<file path="src/rtl/aes_pkg.sv">
// Shared AES types, constants and the GF(2^8) xtime helper.
package aes_pkg;

  typedef logic [127:0] state_t;
  typedef logic [31:0]  col_t;

  // Low byte of the AES field polynomial x^8 + x^4 + x^3 + x + 1.
  localparam logic [7:0] AES_POLY_LO = 8'h1b;

  typedef enum logic [1:0] {
    IDLE = 2'd0,
    RUN  = 2'd1,
    DONE = 2'd2
  } fsm_t;

  // Multiply by x in GF(2^8); reduce only when the MSB shifts out.
  function automatic logic [7:0] xtime(input logic [7:0] b);
    return {b[6:0], 1'b0} ^ (b[7] ? AES_POLY_LO : 8'h00);
  endfunction

endpackage

</file>
<file path="src/rtl/mix_column_unit.sv">
// Combinational MixColumns on a single 32-bit column (a0 in the MSB byte).
module mix_column_unit
  import aes_pkg::*;
(
  input  col_t col_in,
  output col_t col_out
);

  logic [7:0] a0, a1, a2, a3;
  logic [7:0] x0, x1, x2, x3;

  assign a0 = col_in[31:24];
  assign a1 = col_in[23:16];
  assign a2 = col_in[15:8];
  assign a3 = col_in[7:0];

  // Doubled bytes; 3a is formed as xtime(a) ^ a below.
  always_comb begin
    x0 = xtime(a0);
    x1 = xtime(a1);
    x2 = xtime(a2);
    x3 = xtime(a3);
  end

  assign col_out[31:24] = x0 ^ (x1 ^ a1) ^ a2 ^ a3;
  assign col_out[23:16] = a0 ^ x1 ^ (x2 ^ a2) ^ a3;
  assign col_out[15:8]  = a0 ^ a1 ^ x2 ^ (x3 ^ a3);
  assign col_out[7:0]   = (x0 ^ a0) ^ a1 ^ a2 ^ x3;

endmodule

</file>
<file path="src/rtl/mixcolumns_sequencer.sv">
// Runs the four columns of an AES state through one shared MixColumns unit,
// one column per clock, with a per-block bypass for the final round.
//
// Handshakes: a transfer happens on a rising edge where valid and ready are
// both high. Producers hold valid and data until that edge; ready may depend
// on the other side's signals. in_ready is combinational on out_ready so a
// finished block can retire and the next one load on the same edge.
module mixcolumns_sequencer
  import aes_pkg::*;
(
  input  logic         clk,
  input  logic         rst_n,
  input  logic         in_valid,
  output logic         in_ready,
  input  logic [127:0] in_state,
  input  logic         in_skip,
  output logic         out_valid,
  input  logic         out_ready,
  output logic [127:0] out_state,
  output logic         busy
);

  fsm_t       fsm, fsm_nxt;
  state_t     st;
  logic [1:0] col;
  col_t       col_sel, col_mix;
  logic       accept;

  assign in_ready  = (fsm == IDLE) || ((fsm == DONE) && out_ready);
  assign accept    = in_valid && in_ready;
  assign out_valid = (fsm == DONE);
  assign busy      = (fsm != IDLE);
  assign out_state = st;

  // Select the column currently being mixed.
  always_comb begin
    col_sel = st[127:96];
    case (col)
      2'd0: col_sel = st[127:96];
      2'd1: col_sel = st[95:64];
      2'd2: col_sel = st[63:32];
      2'd3: col_sel = st[31:0];
      default: col_sel = st[127:96];
    endcase
  end

  mix_column_unit u_mix (
    .col_in  (col_sel),
    .col_out (col_mix)
  );

  // State register and column counter: load on accept, write back in RUN.
  always_ff @(posedge clk or negedge rst_n) begin
    if (!rst_n) begin
      st  <= '0;
      col <= 2'd0;
    end else if (accept) begin
      st  <= in_state;
      col <= 2'd0;
    end else if (fsm == RUN) begin
      case (col)
        2'd0: st[127:96] <= col_mix;
        2'd1: st[95:64]  <= col_mix;
        2'd2: st[63:32]  <= col_mix;
        2'd3: st[31:0]   <= col_mix;
        default: st[127:96] <= col_mix;
      endcase
      col <= col + 2'd1;
    end
  end

  // FSM state register.
  always_ff @(posedge clk or negedge rst_n) begin
    if (!rst_n) fsm <= IDLE;
    else        fsm <= fsm_nxt;
  end

  // Next-state logic; a skipped block goes straight to DONE.
  always_comb begin
    fsm_nxt = fsm;
    case (fsm)
      IDLE: if (in_valid) fsm_nxt = in_skip ? DONE : RUN;
      RUN:  if (col == 2'd3) fsm_nxt = DONE;
      DONE: begin
        if (out_ready) begin
          if (in_valid) fsm_nxt = in_skip ? DONE : RUN;
          else          fsm_nxt = IDLE;
        end
      end
      default: fsm_nxt = IDLE;
    endcase
  end

endmodule

</file>
<file path="config.mk">
export PLATFORM = asap7
export DESIGN_NAME = mixcolumns_sequencer
export DESIGN_NICKNAME = d
export VERILOG_FILES = /design/src/rtl/aes_pkg.sv /design/src/rtl/mix_column_unit.sv /design/src/rtl/mixcolumns_sequencer.sv
export SDC_FILE = /design/constraint.sdc
export NUM_CORES = 1
export LEC_CHECK = 0
export BUFFER_PORTS_ARGS = -buffer_cell BUFx2_ASAP7_75t_R
export CORE_ASPECT_RATIO = 0.75
export CORE_MARGIN = 0.5
export CORE_UTILIZATION = 40
export CORNER = BC
export DETAILED_ROUTE_END_ITERATION = 10
export GPL_TIMING_DRIVEN = 0
export PLACE_DENSITY = 0.65
export SLEW_MARGIN = 20
export SYNTH_ARGS = -nofsm -noshare
export SYNTH_HDL_FRONTEND = slang
export SYNTH_SLANG_ARGS = --single-unit
</file>
<file path="constraint.sdc">
# times in ps, capacitances in fF
create_clock -name clk -period 240 [get_ports clk]
set_input_delay 24 -clock clk [delete_from_list [all_inputs] [get_ports clk]]
set_output_delay 24 -clock clk [all_outputs]
set_load 0.5 [all_outputs]
</file>
==> flow_summary_export.csv, run 1 <==
group,metric,value,unit
synth,yosysSeqAreaShare,38.1,%
cells_and_area,fin_nets,1792,
sta,timing.slew.headroom,68.6,%
synth,yosys_register_bits,132,
critical_path,crit_chain,"BUFx6f, BUFx3, OA211x2, NOR2x2, XNOR2x2, XOR2x1, XNOR2x1, OA21x2",
worst_hold_path,hold_class,"input pin to flop",
global_routing,grt_pass1_vias,11769,
global_routing,grt_start_max_net_pins,62,
synth,ys_warn_count,1,
detailed_routing,first_iter_violations,290,
detailed_routing,vias,13239,
global_routing,gr-total-overflow,0,
critical_path,crit_buf_inv,2,
cells_and_area,final_cell_area,191,um^2
cells_and_area,diodes,0,
global_routing,track_usage,16.0,%
floorplan,die_w,21.9,um
detailed_routing,antenna_left,0,
cts,root_buffer,"BUFx4",
critical_path,critPathRequiredTime,289,ps
critical_path,crit_slowest_cell,"DFFASRHQNx1",
synth,synthCells,935,
floorplan,ios,264,
cts,numCtsBuffers,17,
worst_hold_path,min-delay-start,"in_state[61]",
critical_path,worstPathMaxFanout,10,
placed_design,globalplace.congestion,0.625,
sta,setup_viol,128,
critical_path,cp_top_family,"XOR/XNOR gates",
synth,synth_ff_type,"DFFASRHQNx1",
detailed_routing,via_per_inst,7.42,
detailed_routing,drcViolationCount,0,
detailed_routing,wl_per_cell,2.74,um
status,violations,"negative setup slack",
cts,cts.clk_slew.worst_paths,12,ps
critical_path,end_kind,"flop",
cts,tritoncts,"built",
synth,async_flop_share,100,%
critical_path,critical_path_class,"flop to flop",
cts,cts_sinks,132,
cts,clock_tree.buffer_depth,2,
global_routing,grt_pass1_wl,6.95,mm
cells_and_area,area.growth.synth_to_final,45.8,%
critical_path,slowest_delay,51,ps
floorplan,coreArea,321,um^2
detailed_routing,totalWireLength,4.89,mm
critical_path,crit_arrival,310,ps
placed_design,dp_hpwl,3.52,mm
detailed_routing,m3_length,2.20,mm
sta,slew_viol_final,0,
sta,fin_ws,-20.9,ps
detailed_routing,wl_m2,1.64,mm
detailed_routing,drtPass1Iterations,4,
floorplan,rows,57,
synth,syn_avg_cell_area,0.140,um^2
status,status,"complete, but fails checks",
sta,skew,5.10,ps
sta,period_needed,261,ps
detailed_routing,wl_m4,916,um
sta,period_share,109,%
floorplan,die_h,16.7,um
placed_design,dpl_cell_area,160,um^2
critical_path,crit_start,"col[1]$_DFFE_PN0P_",
sta,tightest_slew,100,ps
floorplan,start_util,40.9,%
sta,clock.fmax,3830,MHz
synth,synth_cell_types,30,
cts,clock_latency,65,ps
sta,hold-worst-slack,1.35,ps
cells_and_area,drive_above_1_share,54.4,%
cts,htreeDepth,4,
floorplan,die_area,366,um^2
sta,hold_viol,0,
placed_design,portBuffers,262,
job,max-cap-violations,0,
placed_design,place_ws,-33.3,ps
critical_path,reg2reg_from,"col[1]$_DFFE_PN0P_",
sta,grt_setup_unrepaired,"yes",
synth,syn-cell-area,131,um^2
critical_path,setup.worst_path.start_class,"flop",
-- synth_stat cells (2+ instances only) --
cell type    instances  area, um^2
BUFx4f               2       0.233
AOI22x1             19        2.77
OAI21x1              2       0.233
OA22x2              15        2.19
XOR2x1               5       0.875
AND3x1               3       0.262
BUFx3               12        1.05
BUFx12f              4        1.05
OR2x2                4       0.350
XOR2x2              16        2.57
AOI21x1             52        6.07
BUFx2               46        3.35
NOR2x2               8        1.17
NOR2x1              29        2.54
OR3x1                2       0.175
AND2x2               5       0.437
OA211x2             64        7.46
AO32x1              68        7.93
INVx1              177        7.74
OA21x2              35        3.57
XNOR2x1             27        4.72
BUFx6f               3       0.437
XNOR2x2             63        10.1
OAI22x1             26        3.79
DFFASRHQNx1        132        50.0
AO21x1              45        3.94
NAND2x1             68        5.95
-- path summary, 6_finish.rpt --
path | end | slack [ps] | cells after the start
max | out_state[9]$_DFFE_PN0P_ | -21 | 8
min | out_state[61]$_DFFE_PN0P_ | 1 | 4
max reg2reg | out_state[9]$_DFFE_PN0P_ | -21 | 8
min reg2reg | out_state[8]$_DFFE_PN0P_ | 50 | 2
max in group asynchronous | out_state[60]$_DFFE_PN0P_ | 197 | 4
min in group asynchronous | out_state[83]$_DFFE_PN0P_ | 2 | 4
-- stage by stage --
| stage | util (%) | cells | setup TNS [ps] |
|---|---|---|---|
| floorplan | - | 1066 | -3.85 |
| global placement | 49.7 | 1442 | -2744 |
| detailed placement | 49.9 | 1444 | -2895 |
| CTS | 59.2 | 1769 | -1343 |
| global route | 59.7 | 1784 | -2267 |
| finish | 59.7 | 1784 | -1610 |
-- per-layer routing --
layer	global-route usage, %	vias up	share of wire, %
M7	0	-	0
M5	2.84	2	2.7
M6	0	0	0
M2	38.9	7088	34
M1	-	4430	-
M3	29.9	1516	45
M4	7.23	203	19
-- final cells by class --
type	count	area, um^2
plain buffers	66	7.19
clock buffers	24	4.77
clock inverters	6	0.481
fillers	1759	129
inverters	178	7.81
multi-input cells	557	68.9
flip-flops and latches	132	50.0
well taps	114	3.32
tie cells	132	5.77
repair buffers	575	43.1
-- cells by family (layout without fill, tap and decap cells) --
family                 after synthesis  count (layout)  share of synthesized area (%)
AO/OA/AOI/OAI                      327             327                           29.0
XOR/XNOR                           111             111                           13.9
buffers and inverters              245             849                           10.6
flip-flops                         132             132                           38.1
other                                1             132                         0.0333
AND/OR/NAND/NOR                    119             119                           8.29
-- sequential cells by signal, summed over array words and instances, names as in the netlist --
register and cells:
fsm 2, col 2, out_state 128
-- cell usage in the layout (no fill, tap or decap), types with 2 or more instances in the layout --
cell         count
BUFx4f          11
OA22x2          15
OA211x2         64
AO32x1          68
AND2x2           4
OR2x2            2
DFFASRHQNx1    132
XOR2x1           5
XNOR2x2         63
BUFx3           34
AO21x1          45
INVx2            2
TIEHIx1        132
OR3x2            2
BUFx12           3
INVx3            3
BUFx4            2
INVx1          176
AOI22x1         19
BUFx8            4
INVx4            3
AND3x1           3
XNOR2x1         27
BUFx16f          2
BUFx12f          6
OAI21x1          2
OAI22x1         26
NOR2x2          31
BUFx2          574
AOI21x1         52
OA21x2          35
XOR2x2          16
BUFx10          16
BUFx6f          13
OR2x6            2
NOR2x1           6
NAND2x1         67
-- timing repair --
action,in CTS,in global routing
pin swaps,48,27
hold buffers,278,4
gates resized for setup,68,7
setup buffers,16,11
endpoints found under the hold margin,154,4
endpoints found under the setup margin,129,129
cloned,2,0
-- worst register-to-register path, stage delays in order, from the launching register on --
cell	delay (ps)
DFFASRHQNx1	51
BUFx6f	21
BUFx3	21
OA211x2	37
NOR2x2	13
XNOR2x2	37
XOR2x1	22
XNOR2x1	23
OA21x2	24
Power of run 1 is left out: the tool's default activity adds up to more than one toggle a clock period on the data nets, which glitch-free logic cannot reach.
==> inputs of run 2 (changes only) <==
--- a/config.mk
+++ b/config.mk
@@ -6,14 +6,15 @@
 export NUM_CORES = 1
 export LEC_CHECK = 0
 export BUFFER_PORTS_ARGS = -buffer_cell BUFx2_ASAP7_75t_R
+export CELL_PAD_IN_SITES_DETAIL_PLACEMENT = 0
+export CELL_PAD_IN_SITES_GLOBAL_PLACEMENT = 1
 export CORE_ASPECT_RATIO = 0.75
 export CORE_MARGIN = 0.5
-export CORE_UTILIZATION = 40
+export CORE_UTILIZATION = 39
 export CORNER = BC
 export DETAILED_ROUTE_END_ITERATION = 10
 export GPL_TIMING_DRIVEN = 0
-export PLACE_DENSITY = 0.65
-export SLEW_MARGIN = 20
+export PLACE_DENSITY = 0.78
 export SYNTH_ARGS = -nofsm -noshare
 export SYNTH_HDL_FRONTEND = slang
 export SYNTH_SLANG_ARGS = --single-unit
==> flow_summary_export.csv, run 2 (synthesis results as in run 1) <==
group,metric,value,unit
global_routing,grt_use_m2,41.5,%
critical_path,slowest_delay,42,ps
cts,cts.clk_slew.worst_paths,11,ps
critical_path,critical_path_class,"flop to flop",
cts,htreeDepth,4,
detailed_routing,first_iter_violations,322,
cts,root_buffer,"BUFx4",
cts,clock_latency,65,ps
job,max-cap-violations,0,
floorplan,die_h,16.9,um
sta,hold_viol,0,
sta,fin_ws,-22.2,ps
critical_path,setup.worst_path.start_class,"flop",
placed_design,dp_hpwl,3.60,mm
cells_and_area,diodes,0,
status,violations,"negative setup slack",
detailed_routing,antenna_left,0,
floorplan,coreArea,331,um^2
status,status,"complete, but fails checks",
cells_and_area,largest_reg_flops,128,
cells_and_area,mostFrequentLayoutCell,"BUFx2",
cts,clock_tree.buffer_depth,2,
floorplan,rows,58,
detailed_routing,drtPass1Iterations,4,
critical_path,critPathRequiredTime,290,ps
sta,grt_setup_unrepaired,"yes",
global_routing,grtUsagem3,29.1,%
placed_design,portBuffers,262,
cts,numCtsBuffers,17,
critical_path,crit_chain,"BUFx6f, BUFx12f, BUFx12f, NAND2x1, OA211x2, NOR2x2, XNOR2x2, XNOR2x2, XOR2x2, OA21x2",
global_routing,grt_pass1_vias,11640,
floorplan,start_util,39.7,%
sta,timing.slew.headroom,57.0,%
critical_path,crit_arrival,312,ps
detailed_routing,vias,13268,
sta,clock.fmax,3810,MHz
sta,setup_viol,128,
critical_path,end_kind,"flop",
placed_design,globalplace.congestion,0.625,
cts,tritoncts,"built",
cells_and_area,drive_above_1_share,55.3,%
global_routing,use_m4,6.68,%
detailed_routing,wl_per_cell,2.80,um
global_routing,gr-total-overflow,0,
sta,period_needed,262,ps
global_routing,track_usage,16.2,%
detailed_routing,totalWireLength,5.08,mm
critical_path,worstPathMaxFanout,6,
floorplan,ios,264,
floorplan,die_w,22.2,um
placed_design,dpl_cell_area,160,um^2
placed_design,place_ws,-34.7,ps
detailed_routing,via_per_inst,7.33,
cells_and_area,fin_nets,1815,
floorplan,die_area,375,um^2
sta,period_share,109,%
global_routing,busiest_layer,"M2",
cts,cts_sinks,132,
cells_and_area,layout_common_cells,"BUFx2, INVx1, DFFASRHQNx1, TIEHIx1, AO32x1",
sta,slew_viol_final,0,
critical_path,crit_slowest_cell,"DFFASRHQNx1",
global_routing,grt_start_max_net_pins,56,
cells_and_area,final_cell_area,194,um^2
global_routing,grt_pass1_wl,7.07,mm
sta,fin_tns_setup,-1703,ps
cells_and_area,area.growth.synth_to_final,47.8,%
worst_hold_path,hold_class,"input pin to flop",
sta,skew,4.19,ps
sta,tightest_slew,138,ps
detailed_routing,drcViolationCount,0,
==> run 2: changes by cell type in the layout (fill, tap and decap cells not counted), moves of 2 or more <==
cell / before / now
BUFx3: 34 / 48
BUFx2: 574 / 582
BUFx12f: 6 / 9
BUFx8: 4 / 1
INVx5: 0 / 2
NOR2x1: 6 / 4
NOR2x2: 31 / 33
==> run 2: critical path, delay by kind of cell, from the launching register on <==
family / cells / cell delay (ps)
buf+inv: 3 / 48
xor+xnor: 3 / 82
flops: 1 / 42
compound gates: 2 / 48
simple gates: 2 / 19
==> run 2: final timing paths <==
kind,start,end,slack [ps],cells after the start
worst min register to register,out_state[8]$_DFFE_PN0P_,out_state[8]$_DFFE_PN0P_,50,2
worst max register to register,col[0]$_DFFE_PN0P_,out_state[11]$_DFFE_PN0P_,-22,10
worst min-delay path,in_state[107],out_state[107]$_DFFE_PN0P_,1,4
min in group asynchronous,rst_n,fsm[1]$_DFFE_PN0P_,10,5
max in group asynchronous,rst_n,out_state[33]$_DFFE_PN0P_,179,5
worst max-delay path,col[0]$_DFFE_PN0P_,out_state[11]$_DFFE_PN0P_,-22,10
==> run 2: metrics by stage <==
stage                     cells  utilization [%]  hold WS, ps
after global routing       1811             58.7        0.322
after detailed placement   1446             48.4         35.2
after CTS                  1786             57.7        0.162
after floorplan            1066                -         7.10
after global placement     1444             48.2         38.0
final                      1811             58.7         1.33
==> run 2: final cells by class <==
class,instances,area (um^2)
multi-input cells,557,69.1
flip-flops and latches,132,50.0
clock buffers,22,4.32
repair buffers,597,44.9
fillers,1803,137
plain buffers,67,7.84
well taps,116,3.38
clock inverters,10,0.846
inverters,178,7.81
tie cells,132,5.77
==> run 2: layer usage <==
| layer | vias up | wire length (um) |
|---|---|---|
| M1 | 4477 | - |
| M2 | 7205 | 1850 |
| M3 | 1378 | 2200 |
| M4 | 206 | 884 |
| M5 | 2 | 138 |
| M6 | 0 | 0 |
| M7 | - | 0 |
==> run 2: timing repair <==
action,4_1_cts,5_1_grt
setup buffers,15,25
gates resized for setup,73,18
pin swaps,56,63
endpoints found under the hold margin,158,0
gates cloned,3,0
hold buffers,290,0
endpoints found under the setup margin,129,129
Power of run 2 is left out for the same reason.
==> inputs of run 3 (changes only) <==
--- a/config.mk
+++ b/config.mk
@@ -13,7 +13,6 @@
 export CORE_UTILIZATION = 39
 export CORNER = BC
 export DETAILED_ROUTE_END_ITERATION = 10
-export GPL_TIMING_DRIVEN = 0
 export PLACE_DENSITY = 0.78
 export SYNTH_ARGS = -nofsm -noshare
 export SYNTH_HDL_FRONTEND = slang
==> flow_summary_export.csv, run 3 (synthesis results as in run 1) <==
group,metric,value,unit
sta,fin_tns_setup,-1469,ps
cells_and_area,layout_common_cells,"BUFx2, INVx1, DFFASRHQNx1, TIEHIx1, AO32x1",
cts,cts_sinks,132,
sta,skew,4.43,ps
placed_design,dp_hpwl,3.15,mm
critical_path,worstPathMaxFanout,13,
global_routing,grt_pass1_wl,6.36,mm
sta,period_needed,259,ps
detailed_routing,drcViolationCount,0,
floorplan,die_w,22.2,um
cts,cts.clk_slew.worst_paths,12,ps
cts,tritoncts,"built",
critical_path,critPathRequiredTime,288,ps
critical_path,critical_path_class,"flop to flop",
critical_path,end_kind,"flop",
placed_design,place_inst,1444,
sta,grt_setup_unrepaired,"yes",
floorplan,die_h,16.9,um
placed_design,dpl_cell_area,161,um^2
sta,hold_viol,0,
cells_and_area,stdcell_count,1763,
cells_and_area,drive_above_1_share,53.1,%
floorplan,die_area,375,um^2
critical_path,setup.worst_path.start_class,"flop",
sta,slew_viol_final,0,
worst_hold_path,hold_class,"input pin to asynchronous set/reset pin",
detailed_routing,vias,12441,
cts,clock_latency,64,ps
sta,setup_viol,128,
cells_and_area,area.growth.synth_to_final,43.8,%
sta,timing.slew.headroom,59.9,%
status,status,"complete, but fails checks",
cells_and_area,mostFrequentLayoutCell,"BUFx2",
placed_design,portBuffers,263,
cts,clock_tree.buffer_depth,2,
global_routing,grt_pass1_vias,11337,
cts,htreeDepth,4,
floorplan,ios,264,
placed_design,globalplace.congestion,0.589,
detailed_routing,wl_per_cell,2.48,um
floorplan,start_util,39.7,%
cells_and_area,fin_nets,1767,
global_routing,grt_start_max_net_pins,64,
global_routing,track_usage,14.1,%
sta,fin_ws,-19.0,ps
detailed_routing,totalWireLength,4.36,mm
global_routing,gr-total-overflow,0,
detailed_routing,drtPass1Iterations,4,
sta,period_share,108,%
cells_and_area,final_cell_area,189,um^2
status,violations,"negative setup slack",
sta,clock.fmax,3860,MHz
detailed_routing,via_per_inst,7.06,
detailed_routing,antenna_left,0,
job,max-cap-violations,0,
cells_and_area,diodes,0,
cells_and_area,largest_reg_flops,128,
floorplan,coreArea,331,um^2
detailed_routing,first_iter_violations,304,
sta,tightest_slew,128,ps
cts,root_buffer,"BUFx4",
floorplan,rows,58,
critical_path,crit_arrival,307,ps
cells_and_area,fill_cells,1787,
cts,numCtsBuffers,17,
==> run 3: path summary, 6_finish.rpt <==
check	cells past startpoint	slack, ps	to	start
worst max-delay path	10	-19	out_state[67]$_DFFE_PN0P_	col[0]$_DFFE_PN0P_
worst min-delay path	4	0.8	out_state[11]$_DFFE_PN0P_	rst_n
worst max register to register	10	-19	out_state[67]$_DFFE_PN0P_	col[0]$_DFFE_PN0P_
worst min register to register	2	50	out_state[8]$_DFFE_PN0P_	out_state[8]$_DFFE_PN0P_
max in group asynchronous	5	161	out_state[89]$_DFFE_PN0P_	rst_n
min in group clk	4	3	out_state[82]$_DFFE_PN0P_	in_state[82]
==> run 3: area by class of cell <==
| type | instances | area (um^2) | share of cell area, % |
|---|---|---|---|
| Timing Repair Buffer | 616 | 48.0 | 25.4 |
| Clock buffer | 28 | 5.44 | 2.88 |
| Tie cell | 132 | 5.77 | 3.06 |
| Multi-Input combinational cell | 557 | 68.1 | 36.1 |
| Clock inverter | 4 | 0.321 | 0.170 |
| Tap cell | 116 | 3.38 | 1.79 |
| Sequential cell | 132 | 50.0 | 26.5 |
| Inverter | 178 | 7.80 | 4.13 |
==> run 3: worst max-delay path, stage by stage (launching register included) <==
cell,delay (ps)
DFFASRHQNx1,45
BUFx6f,21
BUFx6f,19
NAND2x1,7
OA211x2,29
NOR2x2,12
BUFx3,17
XOR2x2,25
XNOR2x2,26
XNOR2x1,16
OA21x2,20
==> run 3: stage by stage <==
step / hold WS (ps) / setup slack [ps] / utilization (%)
2_1_floorplan: 7.10 / -0.991 / -
3_5_place_dp: 39.8 / -15.3 / 48.6
5_1_grt: 0.116 / -24.3 / 57.1
6_report: 0.774 / -19.0 / 57.1
3_3_place_gp: 39.6 / -12.6 / 48.6
4_1_cts: 0.165 / -16.9 / 57.0
==> run 3: timing repair <==
| item | CTS | global route |
|---|---|---|
| hold buffers | 280 | 2 |
| endpoints found under the hold margin | 174 | 2 |
| cloned | 1 | 0 |
| pin swaps | 9 | 8 |
| setup buffers | 4 | 0 |
| gates resized for setup | 16 | 5 |
| endpoints found under the setup margin | 127 | 129 |
==> run 3: routing by layer <==
metal / share of wire (%) / track usage (%) / routed length, um
M7: 0 / 0 / 0
M6: 0.32 / 0 / 14
M5: 2.2 / 2.16 / 96
M4: 16 / 5.51 / 705
M3: 45 / 26.3 / 1950
M2: 37 / 35.5 / 1600
Power of run 3 is left out for the same reason.
